File: src/rtl/huff_feed_ctrl.sv
// Huffman front-end sequencer: fetches packed stream words, slices them into
// 1-4 bit chunks gated by decoder buffer room, then drains and closes the frame.
module huff_feed_ctrl #(
  parameter int WORD_W    = 16,
  parameter int MAX_CODE  = 9,
  parameter int CNT_W     = 16,
  parameter int STALL_LIM = 16
) (
  input  logic              clk,
  input  logic              reset_n,
  input  logic              start,
  input  logic [CNT_W-1:0]  frame_bits,
  input  logic [WORD_W-1:0] s_word,
  input  logic              s_wvalid,
  output logic              s_wready,
  output logic [3:0]        dec_bits,
  output logic [2:0]        dec_len,
  output logic              dec_svalid,
  input  logic [3:0]        dec_fill,
  input  logic              dec_tvalid,
  output logic              busy,
  output logic              frame_done,
  output logic [CNT_W-1:0]  sym_count,
  output logic              err_stall
);

  localparam int WL_W = $clog2(WORD_W + 1);
  localparam int SC_W = $clog2(STALL_LIM + 1);

  localparam logic [2:0] S_IDLE  = 3'd0;
  localparam logic [2:0] S_FETCH = 3'd1;
  localparam logic [2:0] S_ISSUE = 3'd2;
  localparam logic [2:0] S_HOLD  = 3'd3;
  localparam logic [2:0] S_DRAIN = 3'd4;
  localparam logic [2:0] S_DONE  = 3'd5;

  logic [2:0]        r_state;
  logic [CNT_W-1:0]  r_rem;
  logic [WORD_W-1:0] r_word;
  logic [WL_W-1:0]   r_wleft;
  logic [SC_W-1:0]   r_stall_cnt;
  logic [CNT_W-1:0]  r_sym_count;
  logic              r_err_stall;

  logic [2:0] w_len;
  logic [4:0] w_sum;
  logic       w_room;
  logic       w_fire;
  logic [3:0] w_bits;

  always_comb begin
    w_len = 3'd4;
    if (r_wleft < WL_W'(4)) w_len = r_wleft[2:0];
    if (r_rem < CNT_W'(w_len)) w_len = r_rem[2:0];
  end

  // 5-bit sum so a nearly full buffer plus a 4-bit chunk cannot wrap to "room"
  assign w_sum  = 5'(dec_fill) + 5'(w_len);
  assign w_room = (w_sum <= 5'(MAX_CODE));
  assign w_fire = (r_state == S_ISSUE) && w_room;
  assign w_bits = 4'(r_word >> (WORD_W - int'(w_len)));

  assign s_wready   = (r_state == S_FETCH);
  assign dec_svalid = w_fire;
  assign dec_bits   = w_fire ? w_bits : 4'd0;
  assign dec_len    = w_fire ? w_len : 3'd0;
  assign busy       = (r_state != S_IDLE);
  assign frame_done = (r_state == S_DONE);
  assign sym_count  = r_sym_count;
  assign err_stall  = r_err_stall;

  always_ff @(posedge clk or negedge reset_n) begin
    if (!reset_n) begin
      r_state     <= S_IDLE;
      r_rem       <= '0;
      r_word      <= '0;
      r_wleft     <= '0;
      r_stall_cnt <= '0;
      r_sym_count <= '0;
      r_err_stall <= 1'b0;
    end else begin
      if (busy && dec_tvalid && !(&r_sym_count))
        r_sym_count <= r_sym_count + CNT_W'(1);

      case (r_state)
        S_IDLE: begin
          if (start) begin
            r_rem       <= frame_bits;
            r_sym_count <= '0;
            r_err_stall <= 1'b0;
            r_state     <= (frame_bits != '0) ? S_FETCH : S_DONE;
          end
        end
        S_FETCH: begin
          if (s_wvalid) begin
            r_word  <= s_word;
            r_wleft <= WL_W'(WORD_W);
            r_state <= S_ISSUE;
          end
        end
        S_ISSUE: begin
          if (w_room) begin
            r_word  <= r_word << w_len;
            r_wleft <= r_wleft - WL_W'(w_len);
            r_rem   <= r_rem - CNT_W'(w_len);
            r_state <= S_HOLD;
          end
        end
        S_HOLD: begin
          r_stall_cnt <= '0;
          if (r_rem == '0)          r_state <= S_DRAIN;
          else if (r_wleft == '0)   r_state <= S_FETCH;
          else                      r_state <= S_ISSUE;
        end
        S_DRAIN: begin
          if (dec_fill == 4'd0) begin
            r_state <= S_DONE;
          end else if (dec_tvalid) begin
            r_stall_cnt <= '0;
          end else if (r_stall_cnt == SC_W'(STALL_LIM - 1)) begin
            r_err_stall <= 1'b1;
            r_state     <= S_DONE;
          end else begin
            r_stall_cnt <= r_stall_cnt + SC_W'(1);
          end
        end
        S_DONE:  r_state <= S_IDLE;
        default: r_state <= S_IDLE;
      endcase
    end
  end

endmodule
File: config.mk
export PLATFORM = ihp-sg13g2
export DESIGN_NAME = huff_feed_ctrl
export DESIGN_NICKNAME = d
export VERILOG_FILES = /design/src/rtl/huff_feed_ctrl.sv
export SDC_FILE = /design/constraint.sdc
export NUM_CORES = 1
export LEC_CHECK = 0
export ABC_AREA = 1
export BUFFER_PORTS_ARGS = -buffer_cell sg13g2_buf_2
export CORE_MARGIN = 20
export CORE_UTILIZATION = 59
export DETAILED_ROUTE_END_ITERATION = 12
export PLACE_DENSITY_LB_ADDON = 0.2
export SYNTH_ARGS = -nofsm -noshare
export SYNTH_HDL_FRONTEND = slang
export SYNTH_SLANG_ARGS = --single-unit
File: constraint.sdc
create_clock -name clk -period 4.35 [get_ports clk]
set_input_delay 0.435 -clock clk [delete_from_list [all_inputs] [get_ports clk]]
set_output_delay 0.435 -clock clk [all_outputs]
set_load 0.1 [all_outputs]
==> results of run 1 <==
## final cells by class
type,instances,area [µm²],share of cell area (%)
clock inverter,2,10.9,0.124
clock buffer,17,392,4.46
inverter,67,370,4.22
sequential,62,3040,34.6
timing repair buffer,105,885,10.1
multi-input combinational,474,4080,46.5
## power breakdown
group	switching (mW)	internal, mW
sequential	0.104	1.05
combinational	0.684	0.317
clock	0.170	0.278
## placed cells by master (no fill, tap or decap), drive strengths merged
cell type	n
and2	7
nor2b	12
dfrbpq	62
nand3b	2
nor3	29
xor2	4
nand3	46
nor4	6
a21o	1
nor2	86
inv	69
a22oi	4
xnor2	5
nand2	148
buf	122
or2	1
o21ai	57
nand2b	19
or3	2
nand4	4
a21oi	41
## sequential cells by signal, summed over array words and instances (netlist names)
signal       cells
err_stall        1
r_rem           16
r_stall_cnt      5
r_state          3
r_wleft          5
r_word          16
sym_count       16
## how the worst max path moves through the flow
stage	from	endpoint	slack, ns	depth (start not counted)
3_5_place_dp	r_wleft[2]	dec_bits[3]	1.93	16
6_report	r_wleft[2]	dec_bits[3]	1.53	16
3_3_place_gp	r_wleft[2]	dec_bits[3]	2.10	14
2_1_floorplan	r_wleft[2]	dec_bits[3]	1.68	15
4_1_cts	r_wleft[2]	dec_bits[3]	1.54	16
5_1_grt	r_wleft[2]	dec_bits[3]	1.32	16
## kinds of logic after synthesis
group	Yosys count	synth area share, %
AND/OR/NAND/NOR	362	38.7
AO/OA/AOI/OAI	103	12.2
buffers and inverters	90	8.42
flip-flops	62	39.1
XOR/XNOR	9	1.68
## metal layers
layer / share of wire (%) / vias to the layer above / GRT usage, % / wire length, µm
Metal5: 0 / - / 0 / 0
Metal4: 4.4 / 0 / 0.231 / 727
Metal3: 45 / 134 / 15.3 / 7390
Metal2: 51 / 2029 / 23.9 / 8420
Metal1: - / 2275 / - / -
## stage by stage
step           hold WS [ns]  worst slack (ns)  std cells  power, mW  utilization [%]
2_1_floorplan         0.256              1.68        626       1.97                -
3_3_place_gp          0.267              2.10        708       2.11             66.9
5_1_grt               0.284              1.32        727       2.76             70.1
3_5_place_dp          0.268              1.93        708       2.15             66.9
4_1_cts               0.277              1.54        727       2.60             70.1
6_report              0.277              1.53        727       2.60             70.1
==> run summary, run 1 <==
maxcap violations -> 0
Post-Syn Area -> 7770 µm²
Final Max Tran Viols -> 0
post-synth top area cell -> dfrbpq_1
HP Start -> r_stall_cnt[4]
static leakage -> 276 nW
type of origin of the critical path -> flop
min Tclk post-route -> 2.82 ns
Reg clk slew, reported paths -> 0.03 ns
Critical Path RT -> 3.91 ns
Setup Viol. Count Final -> 0
Fin Clk Skew -> 0.00641 ns
CTS buffer count -> 17
hold path cells -> 1
Commonest cells post-synth -> 129 x nand2_1, 82 x nor2_1, 64 x inv_1
Critical R2R Launch -> r_wleft[2]
DIE WIDTH -> 155 µm
fillers -> 650
initial antenna violation count -> 0
area grow syn2layout -> 12.9%
GPL Wtd Cong -> 0.535
Yosys cell types -> 31
core area -> 12500 µm²
# DRC -> 0
detailed placement HPWL -> 13.1 mm
n_diodes -> 0
number of port buffers -> 68
Final Hold Fails -> 0
Hold EP -> r_stall_cnt[4]
DRT Pass-1 Iters -> 4
design area -> 8780 µm²
part of the cycle the worst path needs -> 64.7%
Tot GR Track Use -> 9.59%
number of DRC markers in iteration 0 -> 268
placed instance area -> 8380 µm²
die area -> 24000 µm²
Synthesized Nets -> 667
worst r2r dst -> r_wleft[2]
clock tree buffer depth -> 2
Antenna Violating Nets Remaining -> 0
worst slew pin tran -> 0.291 ns
max-fanout violation count -> 1
Syn Inst Count -> 626
HP Class -> reg -> reg
Max VDD drop -> 4900 µV
Largest stage delay, worst path -> 0.24 ns
PD cells -> 297 nW/µm²
Critical Path AT -> 2.38 ns
crit-path cells -> nor2_2, nand3_1, nor2_2, nand2_2, nand3_1, nand2_2, nand2_1, nand2_2, nand3_1, nand2b_1, nand2_1, nand2_2, nor2_1, nand2_1, nor3_1, buf_2
row cnt -> 29
Synth Warn # -> 1
Synth Register Bits -> 62
DR WL/cell -> 22.7 µm
top-area cell type share of the netlist area -> 39.1%
CTS root buf -> buf_4
total grt overflow -> 0
H-tree Lvls -> 4
Synth Flop Type -> dfrbpq_1
final WL -> 16.5 mm
clock sink count -> 62
synth top area cells -> dfrbpq_1 39%, nand2_1 12%, nor2_1 7.7%
Peak Freq -> 355 MHz
outcome -> finished with violations
routed vias -> 4438
CP most frequent cell -> nand2_2
Post-CTS Hold Buffers -> 0
pin count of the biggest net entering global routing -> 17
Avg Vias per Cell -> 6.10
buffers and inverters on the worst path -> 1
TritonCTS clock tree -> built
first-pass GRT wire length -> 26.5 mm
Mapped Avg Cell Area -> 12.4 µm²
vias in the first global route -> 4294
initial core utilization -> 62.1%
final net count -> 768
R2R cell count -> 15
RSZ-0062 raised after global routing -> no
violated checks -> fanout limit
Setup TNS -> 0 ns
worst-skew pair later-pin latency -> 0.33 ns
Setup Fix Bufs, Post-CTS -> 0
share of cells above drive strength 1 -> 16.0%
R2R Setup Slk -> 1.89 ns
Critical Path Sink Type -> primary output
post-CTS sizing -> 0
most common cell in the synthesized netlist -> nand2_1
Die Span Y -> 155 µm
Max-slew headroom -> 88.4%
largest fanout on the critical path -> 8
tap cells -> 0
io pins -> 69
Critical-path top delay cell -> buf_2
post-synthesis sequential area ratio -> 39.1%
delay-heaviest family, CP -> simple AND/OR/NAND/NOR gates
kind of critical path -> reg -> out
No activity file was read; power rests on OpenSTA's default activity.
==> run 2, diff against run 1 <==
clock period = 2.85 ns   (was 4.35 ns; I/O delays follow)
==> run 2 against run 1 <==
Net effect: worst hold slack got worse by 0.13 ns; non-clock buffer count unchanged; wire length decreased by 2.1%; final area increased by 0.27%; register-to-register slack got worse by 1.3 ns; sequential cell count unchanged; highest routed layer unchanged; the run still ends with fanout limit unresolved; count of clock-buffer cells in the layout unchanged; via count increased by 0.27%; largest cell class unchanged; first-iteration DRC count increased by 23%; global-route usage decreased by 0.35 points.
==> run summary, run 2 (synthesis gave the netlist of run 1 again) <==
placed instance area -> 8350 µm² (-0.26%)
H-tree Lvls -> 4 (unchanged)
Critical Path AT -> 2.36 ns (-0.02 ns)
routed vias -> 4450 (+0.27%)
DRT Pass-1 Iters -> 5 (+1)
Antenna Violating Nets Remaining -> 0 (unchanged)
type of origin of the critical path -> flop
Flop pwr share -> 44.4% (about the same)
clock network power share -> 17.1% (about the same)
Post-CTS Hold Buffers -> 0 (unchanged)
row cnt -> 29 (unchanged)
io pins -> 69 (unchanged)
Tot GR Track Use -> 9.24% (-0.35 points)
commonest cells after routing, fill and taps aside -> 129 x nand2_1, 81 x nor2_1, 66 x inv_1, 66 x buf_2, 62 x dfrbpq_1
RSZ-0062 raised after global routing -> no
Largest stage delay, worst path -> 0.23 ns (about the same)
detailed placement HPWL -> 12.8 mm (-2.5%)
Comb power frac -> 38.5% (about the same)
internal power -> 2.52 mW (+53%)
final WL -> 16.2 mm (-2.1%)
area grow syn2layout -> 13.2%
clock tree buffer depth -> 2 (unchanged)
Peak Freq -> 379 MHz
Max VDD drop -> 12600 µV (+160%)
worst-skew pair later-pin latency -> 0.34 ns (about the same)
number of DRC markers in iteration 0 -> 329 (+23%)
maxcap violations -> 0 (unchanged)
Critical-path top delay cell -> buf_2
n_diodes -> 0 (unchanged)
max-fanout violation count -> 1 (unchanged)
Max-slew headroom -> 89.4% (+1.0 points)
die area -> 24000 µm² (unchanged)
Final Max Tran Viols -> 0 (unchanged)
vias in the first global route -> 4204 (-2.1%)
Critical Path RT -> 2.57 ns (-1.34 ns)
largest fanout on the critical path -> 8 (unchanged)
HP Class -> in -> async
initial antenna violation count -> 0 (unchanged)
Reg clk slew, reported paths -> 0.03 ns (about the same)
part of the cycle the worst path needs -> 92.7%
first-pass GRT wire length -> 25.6 mm (-3.6%)
Fin Clk Skew -> 0.00496 ns (-0.00145 ns)
most common cell after layout, fill and taps aside -> nand2_1
core area -> 12500 µm² (unchanged)
CTS root buf -> buf_4
Sw Pwr -> 1.45 mW (+51%)
pin count of the biggest net entering global routing -> 17 (unchanged)
number of port buffers -> 68 (unchanged)
DIE WIDTH -> 155 µm (unchanged)
kind of critical path -> reg -> out
Avg Vias per Cell -> 6.12 (+0.27%)
Die Span Y -> 155 µm (unchanged)
total grt overflow -> 0 (unchanged)
worst slew pin tran -> 0.265 ns (-0.0258 ns)
sw frac -> 36.6% (-0.21 points)
final net count -> 768 (unchanged)
CTS buffer count -> 17 (unchanged)
final worst slack -> 0.209 ns (-1.33 ns)
initial core utilization -> 62.1% (unchanged)
TritonCTS clock tree -> built
static leakage -> 278 nW (+0.74%)
violated checks -> fanout limit
Setup TNS -> 0 ns (unchanged)
# DRC -> 0 (unchanged)
Critical Path Sink Type -> primary output
share of cells above drive strength 1 -> 16.1% (+0.14 points)
design area -> 8800 µm² (+0.27%)
pre-CTS setup slack -> 0.534 ns (-1.40 ns)
R2R cell count -> 16 (+1)
min Tclk post-route -> 2.64 ns
tap cells -> 0 (unchanged)
PD cells -> 451 nW/µm² (+52%)
Setup Viol. Count Final -> 0 (unchanged)
outcome -> finished with violations
clock sink count -> 62 (unchanged)
crit-path cells -> nor2_2, nand3_1, nor2_2, nand2_2, nand3_1, nand3_1, nand2_1, buf_1, buf_1, nand2_1, o21ai_1, nand2_1, a21oi_1, buf_2
GPL Wtd Cong -> 0.535 (about the same)
DR WL/cell -> 22.3 µm (-2.1%)
Final Hold Fails -> 0 (unchanged)
[run 2: layout make-up]
type,count,area [µm²]
fillers,638,3720
repair buffers,105,905
multi-input cells,474,4090
inverters,67,370
clock inverters,2,10.9
clock buffers,17,392
flip-flops and latches,62,3040
[run 2: power groups by stage]
stage | sequential (mW) | clock (mW) | combinational, mW
2_1_floorplan | 1.84 | 0 | 1.17
5_1_grt | 1.78 | 0.728 | 1.68
4_1_cts | 1.76 | 0.687 | 1.51
3_3_place_gp | 1.75 | 0 | 1.47
3_5_place_dp | 1.77 | 0 | 1.49
6_report | 1.76 | 0.679 | 1.53
[run 2: final timing paths]
check	startpoint	slack, ns	end
hold / removal	reset_n	0.15	r_rem[10]
min in group clk	s_word[0]	0.17	r_word[0]
setup / recovery	r_wleft[4]	0.21	dec_bits[1]
max in group asynchronous	reset_n	1.94	r_word[5]
setup reg to reg	r_wleft[4]	0.54	r_rem[3]
hold reg to reg	r_stall_cnt[4]	0.28	r_stall_cnt[4]
[run 2: through the flow]
| stage | std cells | hold WS [ns] | power [mW] | utilization, % |
|---|---|---|---|---|
| global route | 727 | 0.125 | 4.19 | 70.3 |
| global placement | 705 | 0.266 | 3.22 | 66.7 |
| detailed placement | 705 | 0.269 | 3.26 | 66.7 |
| CTS | 724 | 0.142 | 3.95 | 69.9 |
| floorplan | 626 | 0.256 | 3.01 | - |
| finish | 727 | 0.147 | 3.97 | 70.3 |
[run 2: critical path: cells and delay by family (launching register included)]
kind,cells,cell delay (ns)
and+or+nand+nor,9,1.07
buffers and inverters,3,0.61
DFF,1,0.21
AOI/OAI and AO/OA,2,0.13
[run 2: what timing repair did]
action	in CTS	in global routing
endpoints found under the setup margin	0	4
gates resized for setup	0	4
endpoints found under the hold margin	0	0
setup buffers	0	3
[run 2: metal layers]
layer	wire length [µm]	global-route usage [%]
Metal2	8190	23.4
Metal3	7100	14.4
Metal4	888	0.211
Metal5	0	0
==> run 3, diff against run 2 <==
CORE_MARGIN = unset   (was 20)
CTS_BUF_LIST = sg13g2_buf_4   (was unset)
==> run 3 against run 2 <==
Net effect: register-to-register slack better by 0.08 ns; the flow still finishes with violations (fanout limit); largest power group unchanged; critical path depth stayed put; critical endpoint is now dec_bits[3]; worst setup slack gained 0.047 ns; combinational power about the same; power is 6.7% lower; critical path type unchanged; global-route usage rose by 0.48 points; utilization is 1.5 points lower.
==> run summary, run 3 (synthesis gave the netlist of run 1 again) <==
Setup Viol. Count Final -> 0 (unchanged)
min Tclk post-route -> 2.59 ns (-0.0471 ns)
Max VDD drop -> 8150 µV (-35%)
pin count of the biggest net entering global routing -> 17 (unchanged)
worst slew pin tran -> 0.385 ns (+0.120 ns)
most common cell after layout, fill and taps aside -> nand2_1
CP most frequent cell -> nand2_1
initial antenna violation count -> 0 (unchanged)
number of port buffers -> 68 (unchanged)
clock tree buffer depth -> 2 (unchanged)
final net count -> 766 (-0.26%)
part of the cycle the worst path needs -> 91.0% (-1.7 points)
row cnt -> 29 (unchanged)
crit-path cells -> nor2_2, nand2_1, nand2b_1, nand3_1, nand3_1, nand3b_1, nand2_1, nand2_1, nand2_1, nand2_2, nor2_1, nand2_1, nor3_1, buf_2
share of cells above drive strength 1 -> 16.0% (-0.094 points)
die area -> 22400 µm² (-6.4%)
largest fanout on the critical path -> 6 (-2)
Setup TNS -> 0 ns (unchanged)
type of origin of the critical path -> flop
final worst slack -> 0.256 ns (+0.0471 ns)
CTS buffer count -> 17 (unchanged)
clock sink count -> 62 (unchanged)
H-tree Lvls -> 4 (unchanged)
pre-CTS setup slack -> 0.595 ns (+0.0609 ns)
final WL -> 15.5 mm (-4.2%)
maxcap violations -> 0 (unchanged)
initial core utilization -> 62.1% (unchanged)
# DRC -> 0 (unchanged)
Sw Pwr -> 1.40 mW (-3.5%)
Max-slew headroom -> 84.7% (-4.8 points)
total grt overflow -> 0 (unchanged)
Antenna Violating Nets Remaining -> 0 (unchanged)
Final Max Tran Viols -> 0 (unchanged)
Comb power frac -> 40.7% (+2.2 points)
post-CTS sizing -> 0 (unchanged)
routed vias -> 4343 (-2.4%)
tap cells -> 0 (unchanged)
worst-skew pair later-pin latency -> 0.28 ns (-0.06 ns)
area grow syn2layout -> 10.9%
number of DRC markers in iteration 0 -> 252 (-23%)
sw frac -> 37.8% (+1.3 points)
RSZ-0062 raised after global routing -> no
violated checks -> fanout limit
Peak Freq -> 385 MHz (+1.8%)
kind of critical path -> reg -> out
PD cells -> 430 nW/µm² (-4.7%)
Largest stage delay, worst path -> 0.25 ns (+0.02 ns)
max-fanout violation count -> 1 (unchanged)
GPL Wtd Cong -> 0.516 (-3.6%)
io pins -> 69 (unchanged)
core area -> 12500 µm² (unchanged)
Critical Path Sink Type -> primary output
Reg clk slew, reported paths -> 0.04 ns (about the same)
clock network power share -> 11.7% (-5.4 points)
Critical Path AT -> 2.31 ns (-0.05 ns)
commonest cells after routing, fill and taps aside -> 129 x nand2_1, 82 x nor2_1, 68 x buf_2
n_diodes -> 0 (unchanged)
Post-CTS Hold Buffers -> 0 (unchanged)
Avg Vias per Cell -> 5.99 (-2.1%)
DIE WIDTH -> 150 µm (-3.2%)
Critical-path top delay cell -> buf_2
Final Hold Fails -> 0 (unchanged)
Setup Fix Bufs, Post-CTS -> 0 (unchanged)
hold slack -> 0.225 ns (+0.0777 ns)
DRT Pass-1 Iters -> 7 (+2)
static leakage -> 281 nW (+0.99%)
Flop pwr share -> 47.6% (+3.2 points)
vias in the first global route -> 4320 (+2.8%)
detailed placement HPWL -> 12.5 mm (-2.5%)
Die Span Y -> 150 µm (-3.2%)
total power -> 3.70 mW (-6.7%)
first-pass GRT wire length -> 25.3 mm (-0.93%)
Tot GR Track Use -> 9.72% (+0.48 points)
Critical Path RT -> 2.57 ns (about the same)
HP Class -> in -> reg
CTS root buf -> buf_4
DR WL/cell -> 21.4 µm (-4.0%)
internal power -> 2.30 mW (-8.5%)
TritonCTS clock tree -> built
Fin Clk Skew -> 0.00854 ns (+0.00358 ns)
outcome -> finished with violations
## run 3: cell types whose count changed in the layout (fill, tap and decap cells not counted)
cell,delta
buf_8,-17
nor2_1,+1
buf_4,+15
nor2_2,-1
buf_1,-2
buf_2,+2
## run 3: final cells by class
type,count,area [µm²]
timing repair buffer,103,871
sequential,62,3040
multi-input combinational,474,4080
clock buffer,17,247
inverter,67,370
fill,658,3900
clock inverter,2,10.9
## run 3: through the flow
step           instance area (µm²)  std cells  util (%)
6_report                      8620        725      68.8
5_1_grt                       8620        725      68.8
4_1_cts                       8620        725      68.8
3_5_place_dp                  8360        706      66.8
3_3_place_gp                  8360        706      66.8
2_1_floorplan                 7770        626         -
## run 3: power groups by stage
stage	clock, mW	combinational, mW	sequential (mW)
2_1_floorplan	0	1.17	1.84
3_3_place_gp	0	1.46	1.76
3_5_place_dp	0	1.49	1.77
4_1_cts	0.444	1.50	1.76
5_1_grt	0.480	1.68	1.79
6_report	0.434	1.51	1.76
## run 3: metal layers
metal   GRT usage (%)  wire length, µm  vias up
Metal4          0.206              528        4
Metal2           23.6             7780     1955
Metal5              0               25        -
Metal3           16.0             7160      119
Metal1              -                -     2265
## run 3: path summary, 6_finish.rpt
path                           startpoint              to  slack, ns  cells past startpoint
max                            r_wleft[2]     dec_bits[3]       0.26                     14
min                         frame_bits[4]        r_rem[4]       0.22                      3
max reg2reg                    r_wleft[3]       r_rem[13]       0.62                     17
min reg2reg                r_stall_cnt[4]  r_stall_cnt[4]       0.30                      1
max in group asynchronous         reset_n      r_wleft[4]       1.87                      4
min in group asynchronous         reset_n  r_stall_cnt[1]       0.24                      1
## run 3: critical path, delay by kind of cell, from the launching register on
family,cells,cell delay (ns)
buffers and inverters,1,0.25
AND/OR/NAND/NOR,13,1.58
flip-flops,1,0.21
